`config.mk`:
```
export PLATFORM = asap7
export DESIGN_NAME = box_splitter_flat
export DESIGN_NICKNAME = d
export VERILOG_FILES = /design/src/rtl/box_pkg.sv /design/src/rtl/box_splitter_if.sv /design/src/rtl/box_slot_mux.sv /design/src/rtl/box_splitter.sv /design/src/flat_wrapper.sv
export SDC_FILE = /design/constraint.sdc
export NUM_CORES = 1
export LEC_CHECK = 0
export BUFFER_PORTS_ARGS = -buffer_cell BUFx4_ASAP7_75t_R
export CAP_MARGIN = 20
export CORE_ASPECT_RATIO = 0.8
export CORE_UTILIZATION = 40
export CORNER = TC
export DETAILED_ROUTE_END_ITERATION = 16
export SETUP_SLACK_MARGIN = 10.0
export SLEW_MARGIN = 20
export SYNTH_ARGS = -nofsm -noshare
export SYNTH_HDL_FRONTEND = slang
export SYNTH_HIERARCHICAL = 1
export SYNTH_MINIMUM_KEEP_SIZE = 0
export SYNTH_SLANG_ARGS = --single-unit
```
`constraint.sdc`:
```
# times in ps, capacitances in fF
create_clock -name clk -period 390 [get_ports clk]
set_input_delay 58.5 -clock clk [delete_from_list [all_inputs] [get_ports clk]]
set_output_delay 58.5 -clock clk [all_outputs]
set_load 1 [all_outputs]
```
`src/rtl/box_pkg.sv`:
```
// box_pkg: shared widths, FSM state type and slot-select helper
// for the box splitter and the overlay drawer.
package box_pkg;

  localparam int MAX_BOX_NUM = 10;
  localparam int BOX_WIDTH   = 38;
  localparam int IDX_W       = 4;
  localparam int BUS_W       = MAX_BOX_NUM * BOX_WIDTH;

  typedef logic [BOX_WIDTH-1:0] box_t;
  typedef logic [IDX_W-1:0]     idx_t;
  typedef logic [BUS_W-1:0]     bus_t;

  typedef enum logic [1:0] {
    ST_IDLE,
    ST_LOAD,
    ST_SEND,
    ST_DONE
  } state_e;

  function automatic box_t slot_sel(bus_t all, idx_t idx);
    box_t r;
    r = '0;
    for (int k = 0; k < MAX_BOX_NUM; k++)
      if (idx == idx_t'(k))
        r = all[k*BOX_WIDTH +: BOX_WIDTH];
    return r;
  endfunction

endpackage

```
`src/rtl/box_splitter_if.sv`:
```
// box_splitter_if: serial box stream with valid/ready handshake.
// master drives the box, slave returns ready.
interface box_splitter_if;
  import box_pkg::*;

  logic box_valid_out;
  logic box_ready_in;
  box_t box_out;
  idx_t box_idx_out;
  logic box_last_out;

  modport master (
    output box_valid_out,
    output box_out,
    output box_idx_out,
    output box_last_out,
    input  box_ready_in
  );

  modport slave (
    input  box_valid_out,
    input  box_out,
    input  box_idx_out,
    input  box_last_out,
    output box_ready_in
  );

endinterface

```
`src/rtl/box_slot_mux.sv`:
```
// box_slot_mux: combinational index-to-slot selector on the flat box bus.
// Out-of-range indices select zero.
module box_slot_mux
  import box_pkg::*;
(
  input  bus_t box_all_in,
  input  idx_t idx_in,
  output box_t box_out
);

  assign box_out = slot_sel(box_all_in, idx_in);

endmodule

```
`src/rtl/box_splitter.sv`:
```
// box_splitter: snapshots the box bus on the vs_in fall and replays it as a stream.
// Define BOX_SPLITTER_SKIP_ZERO_EN to skip all-zero slots below the count.
module box_splitter
  import box_pkg::*;
(
  input  logic           clk,
  input  logic           rst_n,
  input  logic           vs_in,
  input  idx_t           box_count_in,
  input  bus_t           box_all_in,
  box_splitter_if.master bo,
  output logic           busy_out,
  output logic           frame_done_out,
  output logic           frame_drop_out
);

  state_e state_q, state_d;
  logic   vs_q;
  logic   valid_q, valid_d;
  idx_t   idx_q, idx_d;
  idx_t   cnt_q, cnt_d;
  bus_t   snap_q, snap_d;
  logic   done_q, done_d;
  logic   drop_q, drop_d;

  logic   cap;
  logic   accept;
  logic   last;
  logic   hit0, hit1;
  idx_t   nxt0, nxt1;
  idx_t   cnt_clamp;
  box_t   box_w;

  logic [MAX_BOX_NUM-1:0] use_w;
  logic [MAX_BOX_NUM-1:0] after_w;

  assign cap    = vs_q & ~vs_in;
  assign accept = valid_q & bo.box_ready_in;

  assign cnt_clamp = (box_count_in > idx_t'(MAX_BOX_NUM)) ?
                     idx_t'(MAX_BOX_NUM) : box_count_in;

  // use_w marks slots that get presented; after_w those beyond the current one
  for (genvar g = 0; g < MAX_BOX_NUM; g++) begin : g_use
    localparam idx_t GI = idx_t'(g);
`ifdef BOX_SPLITTER_SKIP_ZERO_EN
    assign use_w[g] = (GI < cnt_q) &&
                      (snap_q[g*BOX_WIDTH +: BOX_WIDTH] != '0);
`else
    assign use_w[g] = GI < cnt_q;
`endif
    assign after_w[g] = use_w[g] && (GI > idx_q);
  end

  function automatic logic [IDX_W:0] first_set(
    logic [MAX_BOX_NUM-1:0] v
  );
    logic [IDX_W:0] r;
    r = '0;
    for (int k = MAX_BOX_NUM - 1; k >= 0; k--)
      if (v[k])
        r = {1'b1, idx_t'(k)};
    return r;
  endfunction

  assign {hit0, nxt0} = first_set(use_w);
  assign {hit1, nxt1} = first_set(after_w);
  assign last = ~hit1;

  always_comb begin
    state_d = state_q;
    valid_d = valid_q;
    idx_d   = idx_q;
    snap_d  = snap_q;
    cnt_d   = cnt_q;
    done_d  = 1'b0;
    drop_d  = 1'b0;
    if (cap) begin
      snap_d = box_all_in;
      cnt_d  = cnt_clamp;
    end
    unique case (state_q)
      ST_IDLE: begin
        if (cap)
          state_d = ST_LOAD;
      end
      ST_LOAD: begin
        if (cap) begin
          drop_d = 1'b1;
        end else if (hit0) begin
          idx_d   = nxt0;
          valid_d = 1'b1;
          state_d = ST_SEND;
        end else begin
          done_d  = 1'b1;
          state_d = ST_DONE;
        end
      end
      ST_SEND: begin
        if (accept && last) begin
          valid_d = 1'b0;
          done_d  = 1'b1;
          state_d = ST_DONE;
        end else if (accept) begin
          idx_d = nxt1;
        end
        // a new frame wins; completing the last box still counts as done
        if (cap) begin
          valid_d = 1'b0;
          drop_d  = ~(accept && last);
          state_d = ST_LOAD;
        end
      end
      ST_DONE: begin
        state_d = cap ? ST_LOAD : ST_IDLE;
      end
      default: state_d = ST_IDLE;
    endcase
  end

  always_ff @(posedge clk or negedge rst_n) begin
    if (!rst_n) begin
      state_q <= ST_IDLE;
      vs_q    <= 1'b0;
      valid_q <= 1'b0;
      idx_q   <= '0;
      cnt_q   <= '0;
      snap_q  <= '0;
      done_q  <= 1'b0;
      drop_q  <= 1'b0;
    end else begin
      state_q <= state_d;
      vs_q    <= vs_in;
      valid_q <= valid_d;
      idx_q   <= idx_d;
      cnt_q   <= cnt_d;
      snap_q  <= snap_d;
      done_q  <= done_d;
      drop_q  <= drop_d;
    end
  end

  box_slot_mux u_mux (
    .box_all_in (snap_q),
    .idx_in     (idx_q),
    .box_out    (box_w)
  );

  assign bo.box_valid_out = valid_q;
  assign bo.box_out       = box_w;
  assign bo.box_idx_out   = idx_q;
  assign bo.box_last_out  = valid_q & last;

  assign busy_out       = (state_q == ST_LOAD) || (state_q == ST_SEND);
  assign frame_done_out = done_q;
  assign frame_drop_out = drop_q;

endmodule

```
`src/flat_wrapper.sv`:
```
// flat-port wrapper written by rule: the top's interface ports become plain ports
module box_splitter_flat import box_pkg::*;
  (clk, rst_n, vs_in, box_count_in, box_all_in, busy_out, frame_done_out, frame_drop_out, bo_box_valid_out, bo_box_out, bo_box_idx_out, bo_box_last_out, bo_box_ready_in);
  box_splitter_if bo_i ();
  input  logic clk;
  input  logic rst_n;
  input  logic vs_in;
  input  idx_t box_count_in;
  input  bus_t box_all_in;
  output logic busy_out;
  output logic frame_done_out;
  output logic frame_drop_out;
  output wire logic [$bits(bo_i.box_valid_out)-1:0] bo_box_valid_out;
  output wire logic [$bits(bo_i.box_out)-1:0] bo_box_out;
  output wire logic [$bits(bo_i.box_idx_out)-1:0] bo_box_idx_out;
  output wire logic [$bits(bo_i.box_last_out)-1:0] bo_box_last_out;
  input wire logic [$bits(bo_i.box_ready_in)-1:0] bo_box_ready_in;
  assign bo_box_valid_out = bo_i.box_valid_out;
  assign bo_box_out = bo_i.box_out;
  assign bo_box_idx_out = bo_i.box_idx_out;
  assign bo_box_last_out = bo_i.box_last_out;
  assign bo_i.box_ready_in = bo_box_ready_in;
  box_splitter u_core (.clk(clk), .rst_n(rst_n), .vs_in(vs_in), .box_count_in(box_count_in), .box_all_in(box_all_in), .bo(bo_i), .busy_out(busy_out), .frame_done_out(frame_done_out), .frame_drop_out(frame_drop_out));
endmodule
```
== Yosys cells after proc, flatten, opt, wreduce, memory -nomap -nowiden ==
Cells that the tools add are included.

* Output and inout port bits: 47
* Input port bits: 388
* Flip-flop bits (word level): 394
* Word-level logic and storage cells: 123

* Equal/unequal tests: 18
* Bitwise gates (word level): 6
* Muxes and demuxes: 54
* Magnitude comparators: 20
* Reductions and logical operators: 17

{| class="wikitable"
|+ Operator list
! operator !! number
|-
| $mux 38 || 10
|-
| $mux 5 || 19
|-
| $mux 4 || 5
|-
| $eq 4x3->1 const B || 4
|-
| $gt 3x4->1 const A || 4
|-
| $lt 3x4->1 const A || 4
|-
| $mux 1 || 11
|-
| $logic_and 1x1->1 || 10
|-
| $eq 4x2->1 const B || 2
|-
| $eq 4x4->1 const B || 2
|-
| $gt 2x4->1 const A || 2
|-
| $gt 4x4->1 const A || 2
|-
| $lt 1x4->1 const A || 2
|-
| $lt 2x4->1 const A || 2
|-
| $lt 4x4->1 const A || 2
|-
| $mux 2 || 4
|-
| $pmux 2 s4 || 1
|-
| $pmux 4 s2 || 1
|-
| $ne 2x1->1 const B || 3
|-
| $pmux 1 s2 || 3
|-
| $reduce_and 5->1 || 1
|-
| $eq 2x2->1 const B || 2
|-
| $eq 4x1->1 const B || 1
|-
| $gt 1x4->1 const A || 1
|-
| other kinds (12) || 17
|}

== Depth between registers and ports, before layout ==
Gate-level depths: netlist (run 1).

* Depth in word-level cells: 16
* Gate-level depth with buffers: 8
* Depth with buffers taken out: 6

== Modules after synthesis ==
Netlist (run 1), hierarchy kept.

{| class="wikitable"
|+ By module, submodules not included
! module !! instances !! seq. area each (sq um) !! area an instance (sq um) !! cells each
|-
| box_splitter || 1 || 149.358 || 248.181 || 1716
|-
| box_slot_mux || 1 || 0.000 || 52.415 || 516
|}

== Worst setup path before layout (run 1) ==
No wires, ideal clock.

* Path type: register -> output
* Start: reg u_core.idx_q[0] (netlist: u_core/bo.box_idx_out[0])
* End: out bo_box_out[10]
* Buffers on the path: 2
* Stages on the path, launching flop included: 8
* Required time: 331.5 ps
* Path slack: 50.3 ps
* Data arrival time: 281.2 ps
* Path through: DFFASRHQNx1 > INVx1 > BUFx6f > BUFx6f > NOR2x1 > AO22x1 > AO32x1 > OR3x1

* Cells in the longest elaborated chain, start to end: 11
* Elaborated cells on any way between the ends: 20
* Those cells by class: eq/ne: 9; mux: 10; reduce/logical: 1

{| class="wikitable"
|+ RTL lines
! item !! line !! source
|-
| start: declaration || box_splitter.sv:20 || <nowiki>idx_t idx_q, idx_d;</nowiki>
|-
| start signal: assignment || box_splitter.sv:135 || <nowiki>idx_q <= idx_d;</nowiki>
|-
| $logic_not 4->1 || box_pkg.sv:25 || <nowiki>if (idx == idx_t'(k))</nowiki>
|-
| $mux 38 (9 in series) || box_pkg.sv:25 ||
|-
| $mux 38 (*) || box_pkg.sv:25 ||
|-
| end: declaration || flat_wrapper.sv:14 || <nowiki>output wire logic [$bits(bo_i.box_out)-1:0] bo_box_out;</nowiki>
|}

Mark *: on every way between the ends. The rest lies on a longest branch, timed or not.

== Worst setup path after layout (run 1) ==
* Start: reg u_core.idx_q[0] (netlist: u_core/bo.box_idx_out[0])
* End: out bo_box_out[33]

The elaborated chain is that of the path after synthesis.

==> results of run 1 <==
area by class of cell:
cell class              count  area share [%]
multi-input cells        1289            32.0
clock buffers              32            2.12
repair buffers            549            16.0
tie cells                 394            4.47
repair inverters            4           0.144
flip-flops and latches    394            38.7
well taps                 226            1.71
inverters                 398            4.71
clock inverters             4          0.0832
where the power goes:
part / total, mW / switching [mW] / internal [mW]
clock network: 0.857 / 0.418 / 0.439
registers: 1.19 / 0.0541 / 1.14
logic: 1.97 / 0.981 / 0.988
through the flow:
stage / instance area (sq um) / cells
after global placement: 363 / 3181
final: 386 / 3290
after floorplan: 318 / 2625
after CTS: 380 / 3265
after global routing: 386 / 3290
after detailed placement: 363 / 3181
sequential cells by signal (all words and copies together), names as in the netlist:
| signal | count |
|---|---|
| u_core/vs_q | 1 |
| u_core/bo.box_idx_out | 4 |
| u_core/frame_done_out | 1 |
| u_core/state_q | 2 |
| u_core/cnt_q | 4 |
| u_core/bo.box_valid_out | 1 |
| u_core/frame_drop_out | 1 |
| u_core/snap_q | 380 |
worst max-delay path: stages (launching register included):
cell,delay [ps]
DFFASRHQNx1,68
INVx3,33
NOR2x2,38
AO22x1,46
AO222x2,43
OR3x1,35
BUFx4f,22
routing by layer:
layer / routed length (microns) / vias up
M7: 0 / -
M6: 0 / 0
M5: 387 / 0
M4: 1220 / 323
M3: 4840 / 2037
M2: 3470 / 13641
M1: - / 8436
kinds of logic after synthesis:
logic type | after synthesis | synth area share (%)
AOI/OAI and AO/OA | 655 | 21.6
other | 1 | 0.0146
and+or+nand+nor | 630 | 18.7
DFF | 394 | 49.7
buffers and inverters | 552 | 9.98
cells in the final DEF, fill, tap and decap left out, types with 5 or more instances in the layout:
cell type	synthesis	final
AO222x2	23	23
AO21x1	479	479
BUFx12f	1	19
OA211x2	12	12
AO32x1	43	43
BUFx6f	9	36
OA21x2	32	32
NAND2x1	8	8
NOR2x2	2	7
BUFx10	0	6
TIEHIx1	1	394
DFFASRHQNx1	394	394
BUFx3	14	31
OAI21x1	5	5
OR3x1	40	40
OR4x1	8	8
INVx1	393	390
AND4x1	25	24
BUFx2	127	22
AND2x4	0	18
AND2x2	492	475
AO22x1	43	24
BUFx8	0	6
BUFx4f	3	39
AO22x2	0	19
BUFx16f	0	21
BUFx4	0	397
AND3x1	37	35
AO211x2	8	8
repair_timing:
action,CTS,global route
endpoints found under the hold margin,59,10
setup buffers,16,11
gates resized for setup,142,68
hold buffers,6,10
endpoints found under the setup margin,39,39
gates cloned,26,3
pin swaps,25,39
path summary, 6_finish.rpt:
path | startpoint | end | slack, ps | cells past startpoint
max | u_core/bo.box_idx_out[0]$_DFFE_PN0P_ | bo_box_out[33] | -58 | 6
min | box_all_in[256] | u_core/snap_q[256]$_DFFE_PN0P_ | 4 | 3
max reg2reg | u_core/bo.box_idx_out[2]$_DFFE_PN0P_ | u_core/bo.box_idx_out[1]$_DFFE_PN0P_ | 37 | 9
min reg2reg | u_core/bo.box_valid_out$_DFFE_PN0P_ | u_core/bo.box_valid_out$_DFFE_PN0P_ | 63 | 1
max in group asynchronous | rst_n | u_core/snap_q[87]$_DFFE_PN0P_ | 272 | 5
min in group asynchronous | rst_n | u_core/snap_q[271]$_DFFE_PN0P_ | 11 | 3
==> results.toml, run 1 <==
[status]
status = "finished, violations left"
failed_checks = "setup timing"

[clock_tree]
cts_tree = "built"
cts.sinks = 394
cts_root_buf = "BUFx8"
clkLatencyLatePin_ps = 96
cts_buffer_depth = 3
cts_buffers = 22
clkTransAtPathRegs_ps = 20
cts_max_level = 1

[layout]
fillers = 3933
nets = 3440
syn_to_final_growth_pct = 28.3
multiInputGateArea_sq_um = 124
diodes = 0
drive_gt1_share_pct = 39.4
final_util_pct = 51.8
seq_area_sq_um = 149

[sta]
fin_skew_ps = 8.83
rsz0062_at_grt = "yes"
hold_violations = 0
fin_ws_ps = -57.9
setup_viol = 39
fin_crit_ps = 448
setup_tns_ps = -1919
worst_pin_slew_ps = 221
period_share_pct = 115
max_slew_margin_pct = 31.0
fmax_mhz = 2230
slew_viol_final = 0
whs_ps = 4.11

[synth]
yosysTopAreaCellShare_pct = 49.7
ys_ff_latch = 394
synthTopCellsByArea = "DFFASRHQNx1 50%, AND2x2 14%, AO21x1 14%"
ys.flop_type = "DFFASRHQNx1"
yosysTopAreaCell = "DFFASRHQNx1"
syn-instance-count = 2232
syn_area_sq_um = 301
synth-async-reset-ratio_pct = 100
seq_area_frac_synth_pct = 49.7
yosysMostFrequentCell = "AND2x2"
synth_warnings = 34
netlist-cell-type-count = 39
synth_common_cells = "492 x AND2x2, 479 x AO21x1, 394 x DFFASRHQNx1, 393 x INVx1, 127 x BUFx2"
syn_area_per_cell_sq_um = 0.135

[place]
post-place-ws_ps = 24.8
port_buffers = 434
hpwl_microns = 7100
gp_congestion = 0.606

[flow_run]
cap_viol_max_count = 0

[grt]
busiest_layer = "M2"
grt_pass1_wl_microns = 14000
grt_max_degree = 129
use_m3_pct = 27.6
m2_usage_pct = 30.0
grt_pass1_vias = 22026
grt_util_m4_pct = 4.60
grt_use_total_pct = 13.3
overflow = 0

[drt]
dr.first_iter.drc_count = 662
wirelength_microns = 9910
ant_nets = 0
drc = 0
wl_per_cell_microns = 3.01
routed_via_density = 7.43
via_count = 24437
firstDrtPassIters = 6

[power]
p_leak_nw = 308
power.density_nw_per_um2 = 10400
power_mw = 4.02
ir_worst_vdd_v = 0.00402

[floorplan]
row_count = 90
coreArea_sq_um = 744
fp.dieW_microns = 32.6
die_h_microns = 26.5
start_util_pct = 40.4
die_area_sq_um = 866
ioPinCount = 435

[setup_path]
cp_data_required_time_ps = 332
start_kind = "register"
crit_path_end_kind = "output port"
critPathArrivalTime_ps = 389
path_class = "reg2out"
cp_max_fo = 12

[min_path]
hold_path.class = "in2reg"
Power figures use the tool's default switching activity.
==> run 2: changes to the inputs <==
--- a/config.mk
+++ b/config.mk
@@ -5,9 +5,9 @@
 export SDC_FILE = /design/constraint.sdc
 export NUM_CORES = 1
 export LEC_CHECK = 0
+export ABC_CLOCK_PERIOD_IN_PS = 390
 export BUFFER_PORTS_ARGS = -buffer_cell BUFx4_ASAP7_75t_R
 export CAP_MARGIN = 20
-export CORE_ASPECT_RATIO = 0.8
 export CORE_UTILIZATION = 40
 export CORNER = TC
 export DETAILED_ROUTE_END_ITERATION = 16
==> run 2 against run 1 <==
  * The run still ends with setup timing unresolved
  * Sequential cell count unchanged
  * Combinational power fell by 3%
  * Non-clock buffer count increased by 52
  * Worst hold slack improved by 0.44 ps
  * Sequential share of layout area down 0.26 points
  * Largest power group unchanged
==> results.toml, run 2 (same netlist as run 1, synthesis figures left out) <==
[layout]
regMostFlops = "u_core/snap_q"
stdcell_count = 3370
final_common_cell = "AO21x1"
drive_gt1_share_pct = 40.1
final_cell_area_sq_um = 388
fillers = 3978
layout_common_cells = "479 x AO21x1, 478 x AND2x2, 402 x BUFx4, 394 x DFFASRHQNx1, 394 x TIEHIx1"
largest_reg_flops = 380
diodes = 0
syn_to_final_growth_pct = 29.2
nets = 3491

[setup_path]
r2r_start = "u_core/vs_q$_DFF_PN0_"
r2r_cells = 4
cp_max_fo = 31
reg2reg_slack_ps = 17
path_class = "reg2out"
crit_path_end_kind = "output port"
critPathArrivalTime_ps = 401
critPathSlowestCell = "DFFASRHQNx1"
crit_chain = "INVx4, BUFx16f, AND2x2, AO21x1, AO32x1, OR4x1, BUFx4"
reg2reg_to = "u_core/snap_q[363]$_DFFE_PN0P_"
cp_data_required_time_ps = 332
start_kind = "register"
max_stage_delay_ps = 71

[clock_tree]
clkTransAtPathRegs_ps = 19
cts_max_level = 1
cts_buffers = 23
cts_root_buf = "BUFx8"
cts_buffer_depth = 3
cts.sinks = 394
cts_tree = "built"
clkLatencyLatePin_ps = 98

[power]
power.density_nw_per_um2 = 10300
p_switching_mw = 1.43
pwr-share-seq_pct = 30.0
power_mw = 3.98
p_clk_share_pct = 21.8
p_leak_nw = 307
ir_worst_vdd_v = 0.00652
p_comb_share_pct = 48.2
switching_share_pct = 35.9
p_int_mw = 2.55

[sta]
fmax_mhz = 2180
rsz0062_at_grt = "yes"
slew_viol_final = 0
fin_skew_ps = 11.9
fin_crit_ps = 459
worst_pin_slew_ps = 252
fin_ws_ps = -69.0
period_share_pct = 118
hold_violations = 0
max_slew_margin_pct = 21.3
setup_viol = 39

[floorplan]
fp.dieW_microns = 29.4
ioPinCount = 435
row_count = 101
coreArea_sq_um = 747
die_h_microns = 29.4
die_area_sq_um = 865
start_util_pct = 40.3

[drt]
ant_nets = 0
dr_wl_m3_microns = 4840
routed_via_density = 7.27
wl_m2_microns = 3440
wl_per_cell_microns = 2.90
m4_length_microns = 1090
dr.first_iter.drc_count = 605
via_count = 24491
firstDrtPassIters = 4
drc = 0
wirelength_microns = 9770

[place]
port_buffers = 434
hpwl_microns = 7190
dpl_cell_area_sq_um = 365
gp_congestion = 0.625
place_inst = 3221

[min_path]
hold_start = "box_all_in[149]"
hold-path-cell-count = 3
min_to = "u_core/snap_q[149]$_DFFE_PN0P_"
hold_path.class = "in2reg"

[grt]
overflow = 0
grt_pass1_wl_microns = 13800
grt_use_total_pct = 13.1
grt_max_degree = 114
grt_pass1_vias = 21935

[status]
status = "finished, violations left"
failed_checks = "setup timing"

[flow_run]
cap_viol_max_count = 0
[run 2: cell types whose count changed in the layout (fill, tap and decap cells not counted), moves of 6 or more]
cell	delta
BUFx3	+25
AO22x1	+9
BUFx4f	-6
AO22x2	-9
BUFx2	+43
BUFx6f	-6
[run 2: how the worst max path moves through the flow]
stage	from	endpoint	cells past startpoint
floorplan	u_core/bo.box_idx_out[0]$_DFFE_PN0P_	bo_box_out[10]	7
CTS	u_core/bo.box_idx_out[2]$_DFFE_PN0P_	bo_box_out[12]	9
global route	u_core/bo.box_idx_out[3]$_DFFE_PN0P_	bo_box_out[1]	7
finish	u_core/bo.box_idx_out[3]$_DFFE_PN0P_	bo_box_out[1]	7
global placement	u_core/bo.box_idx_out[3]$_DFFE_PN0P_	bo_box_out[13]	7
detailed placement	u_core/bo.box_idx_out[3]$_DFFE_PN0P_	bo_box_out[13]	7
[run 2: area by class of cell]
cell class / instances / area (sq um) / share of cell area (%)
clock buffers: 34 / 8.21 / 2.11
inverters: 398 / 17.8 / 4.58
repair buffers: 601 / 64.6 / 16.6
tie cells: 394 / 17.2 / 4.44
well taps: 253 / 7.38 / 1.90
repair inverters: 2 / 0.146 / 0.0376
flip-flops and latches: 394 / 149 / 38.5
clock inverters: 5 / 0.467 / 0.120
multi-input cells: 1289 / 123 / 31.7
[run 2: repair_timing]
action | in CTS | in global routing
hold endpoints to repair | 146 | 16
setup buffers | 26 | 10
hold buffers | 42 | 16
resized for setup | 123 | 20
cloned | 13 | 3
pin swaps | 44 | 31
endpoints found under the setup margin | 39 | 39
[run 2: metrics by stage]
stage	hold slack (ps)	utilization (%)	setup WS (ps)	setup TNS, ps
after global placement	61.9	48.8	4.54	0
after global routing	0.0326	52.0	-75.5	-2638
final	4.55	52.0	-69.0	-2264
after detailed placement	63.6	48.8	1.96	0
after floorplan	37.3	-	50.3	0
after CTS	0.00189	51.5	-62.4	-2185
[run 2: power by group through the flow]
stage / registers (mW) / logic, mW / clock network, mW
floorplan: 1.21 / 1.12 / 0
global placement: 1.21 / 1.63 / 0
detailed placement: 1.22 / 1.64 / 0
CTS: 1.20 / 1.86 / 0.869
global route: 1.20 / 1.98 / 0.903
finish: 1.19 / 1.92 / 0.867
[run 2: metal layers]
| metal | part of all wire [%] | GRT usage, % | up-vias |
|---|---|---|---|
| M3 | 50 | 27.6 | 1919 |
| M7 | 0 | 0 | - |
| M6 | 0 | 0 | 2 |
| M4 | 11 | 3.72 | 291 |
| M2 | 35 | 29.7 | 13735 |
| M5 | 4.1 | 3.21 | 2 |
| M1 | - | - | 8542 |
[run 2: worst max-delay path: cells and delay by family (launching register included)]
family          cells  cell delay (ps)
compound gates      2               58
buf+inv             3               89
flops               1               71
simple gates        2               73
==> run 3: changes to the inputs <==
--- a/config.mk
+++ b/config.mk
@@ -11,6 +11,8 @@
 export CORE_UTILIZATION = 40
 export CORNER = TC
 export DETAILED_ROUTE_END_ITERATION = 16
+export GPL_TIMING_DRIVEN = 0
+export REMOVE_ABC_BUFFERS = 1
 export SETUP_SLACK_MARGIN = 10.0
 export SLEW_MARGIN = 20
 export SYNTH_ARGS = -nofsm -noshare
==> run 3 against run 2 <==
  * The run still ends with setup timing unresolved
  * Core utilization grew 2.6 points
  * Combinational power increased by 4%
  * Sequential share of layout area shrank 1.8 points
  * Largest cell class unchanged
  * Largest power group unchanged
==> results.toml, run 3 (same netlist as run 1, synthesis figures left out) <==
[status]
status = "finished, violations left"
failed_checks = "setup timing"

[layout]
stdcell_count = 3536
layout_common_cells = "486 x AND2x2, 479 x AO21x1, 408 x BUFx4, 394 x DFFASRHQNx1, 394 x TIEHIx1"
final_common_cell = "AND2x2"
final_util_pct = 54.6
fillers = 3956
nets = 3656
syn_to_final_growth_pct = 35.7
regMostFlops = "u_core/snap_q"
largest_reg_flops = 380
drive_gt1_share_pct = 42.9
diodes = 0

[clock_tree]
clkLatencyLatePin_ps = 97
cts_buffer_depth = 3
cts.sinks = 394
clkTransAtPathRegs_ps = 24
cts_buffers = 24
cts_tree = "built"
cts_root_buf = "BUFx8"
cts_max_level = 1

[setup_path]
critPathArrivalTime_ps = 403
crit_path_end_kind = "output port"
cp_data_required_time_ps = 332
start_kind = "register"
cp_max_fo = 5
path_class = "reg2out"

[floorplan]
fp.dieW_microns = 29.4
die_area_sq_um = 865
row_count = 101
die_h_microns = 29.4
start_util_pct = 40.3
ioPinCount = 435
coreArea_sq_um = 747

[grt]
grt_max_degree = 99
grt_pass1_wl_microns = 13700
grt_pass1_vias = 22565
grt_use_total_pct = 12.9
overflow = 0

[drt]
m4_length_microns = 923
ant_nets = 0
dr_wl_m3_microns = 4600
dr.first_iter.drc_count = 605
firstDrtPassIters = 4
wirelength_microns = 9620
routed_via_density = 6.98
via_count = 24682
drc = 0
wl_per_cell_microns = 2.72
wl_m2_microns = 3660

[place]
place_inst = 3211
gp_congestion = 0.561
port_buffers = 434
hpwl_microns = 5750

[sta]
worst_pin_slew_ps = 257
max_slew_margin_pct = 19.7
fin_ws_ps = -71.6
slew_viol_final = 0
hold_violations = 0
fin_crit_ps = 462
setup_viol = 39
period_share_pct = 118
fin_skew_ps = 9.60
fmax_mhz = 2170
rsz0062_at_grt = "yes"

[power]
pwr-share-seq_pct = 29.0
p_int_mw = 2.62
p_switching_mw = 1.50
power.density_nw_per_um2 = 10100
p_comb_share_pct = 48.3
p_clk_share_pct = 22.7
switching_share_pct = 36.3
p_leak_nw = 333
ir_worst_vdd_v = 0.00666

[min_path]
hold_path.class = "in2reg"

[flow_run]
cap_viol_max_count = 0
-- run 3: changes by cell type in the layout (fill, tap and decap cells not counted), moves of 4 or more --
| cell | before | now |
|---|---|---|
| BUFx3 | 56 | 25 |
| AO22x2 | 10 | 1 |
| BUFx16f | 21 | 33 |
| BUFx6f | 30 | 55 |
| INVx5 | 0 | 7 |
| AND2x4 | 13 | 9 |
| BUFx12f | 16 | 12 |
| BUFx4 | 402 | 408 |
| AND2x2 | 478 | 486 |
| AO22x1 | 33 | 42 |
| BUFx2 | 65 | 193 |
| BUFx12 | 1 | 5 |
-- run 3: metal layers --
| layer | share of wire [%] | track usage [%] | up-vias |
|---|---|---|---|
| M5 | 4.5 | 3.53 | 4 |
| M4 | 9.6 | 2.83 | 305 |
| M7 | 0 | 0 | - |
| M1 | - | - | 8889 |
| M6 | 0 | 0 | 2 |
| M2 | 38 | 31.3 | 13718 |
| M3 | 48 | 25.9 | 1764 |
-- run 3: power groups by stage --
stage          registers, mW  clock network [mW]  logic (mW)
2_1_floorplan           1.21                   0        1.04
3_3_place_gp            1.23                   0        1.62
3_5_place_dp            1.22                   0        1.60
4_1_cts                 1.20               0.944        1.93
5_1_grt                 1.20               0.979        2.07
6_report                1.20               0.938        1.99
-- run 3: final cells by class --
type / instances / area, sq um / share of cell area [%]
clock inverter: 7 / 0.642 / 0.157
sequential: 394 / 149 / 36.6
multi-input combinational: 1299 / 124 / 30.5
tie: 394 / 17.2 / 4.23
clock buffer: 34 / 9.07 / 2.22
timing repair buffer: 744 / 79.4 / 19.5
timing repair inverter: 13 / 1.65 / 0.404
inverter: 398 / 18.9 / 4.63
tap: 253 / 7.38 / 1.81
-- run 3: through the flow --
step	setup WS (ps)	TNS, ps	power [mW]	hold slack (ps)	area [sq um]
floorplan	-688	-272515	2.26	37.3	305
global placement	-1042	-442061	2.85	61.4	357
detailed placement	-257	-9194	2.82	64.4	369
CTS	-73.9	-2608	4.07	0.00271	400
global route	-83.5	-2946	4.25	0.0797	408
finish	-71.6	-2449	4.12	1.89	408
-- run 3: what timing repair did --
action | in CTS | in global routing
setup endpoints to repair | 65 | 79
pin swaps | 43 | 33
cloned | 30 | 5
endpoints found under the hold margin | 188 | 69
hold buffers | 123 | 69
setup buffers | 50 | 7
-- run 3: worst max-delay path: stages (launching register included) --
cell	delay (ps)
DFFASRHQNx1	75
INVx5	16
BUFx16f	23
CKINVDCx16	8
BUFx16f	19
AND4x2	26
BUFx6f	23
AO222x2	45
OR4x1	40
BUFx4f	22
-- run 3: worst paths after layout --
kind	end	from	slack [ps]	cells past startpoint
min reg2reg	u_core/bo.box_valid_out$_DFFE_PN0P_	u_core/bo.box_valid_out$_DFFE_PN0P_	65	1
min in group asynchronous	u_core/snap_q[351]$_DFFE_PN0P_	rst_n	11	4
max in group asynchronous	u_core/snap_q[310]$_DFFE_PN0P_	rst_n	182	5
min	u_core/snap_q[91]$_DFFE_PN0P_	box_all_in[91]	2	3
max	bo_box_out[27]	u_core/bo.box_idx_out[0]$_DFFE_PN0P_	-72	9
max reg2reg	u_core/snap_q[234]$_DFFE_PN0P_	u_core/vs_q$_DFF_PN0_	15	8
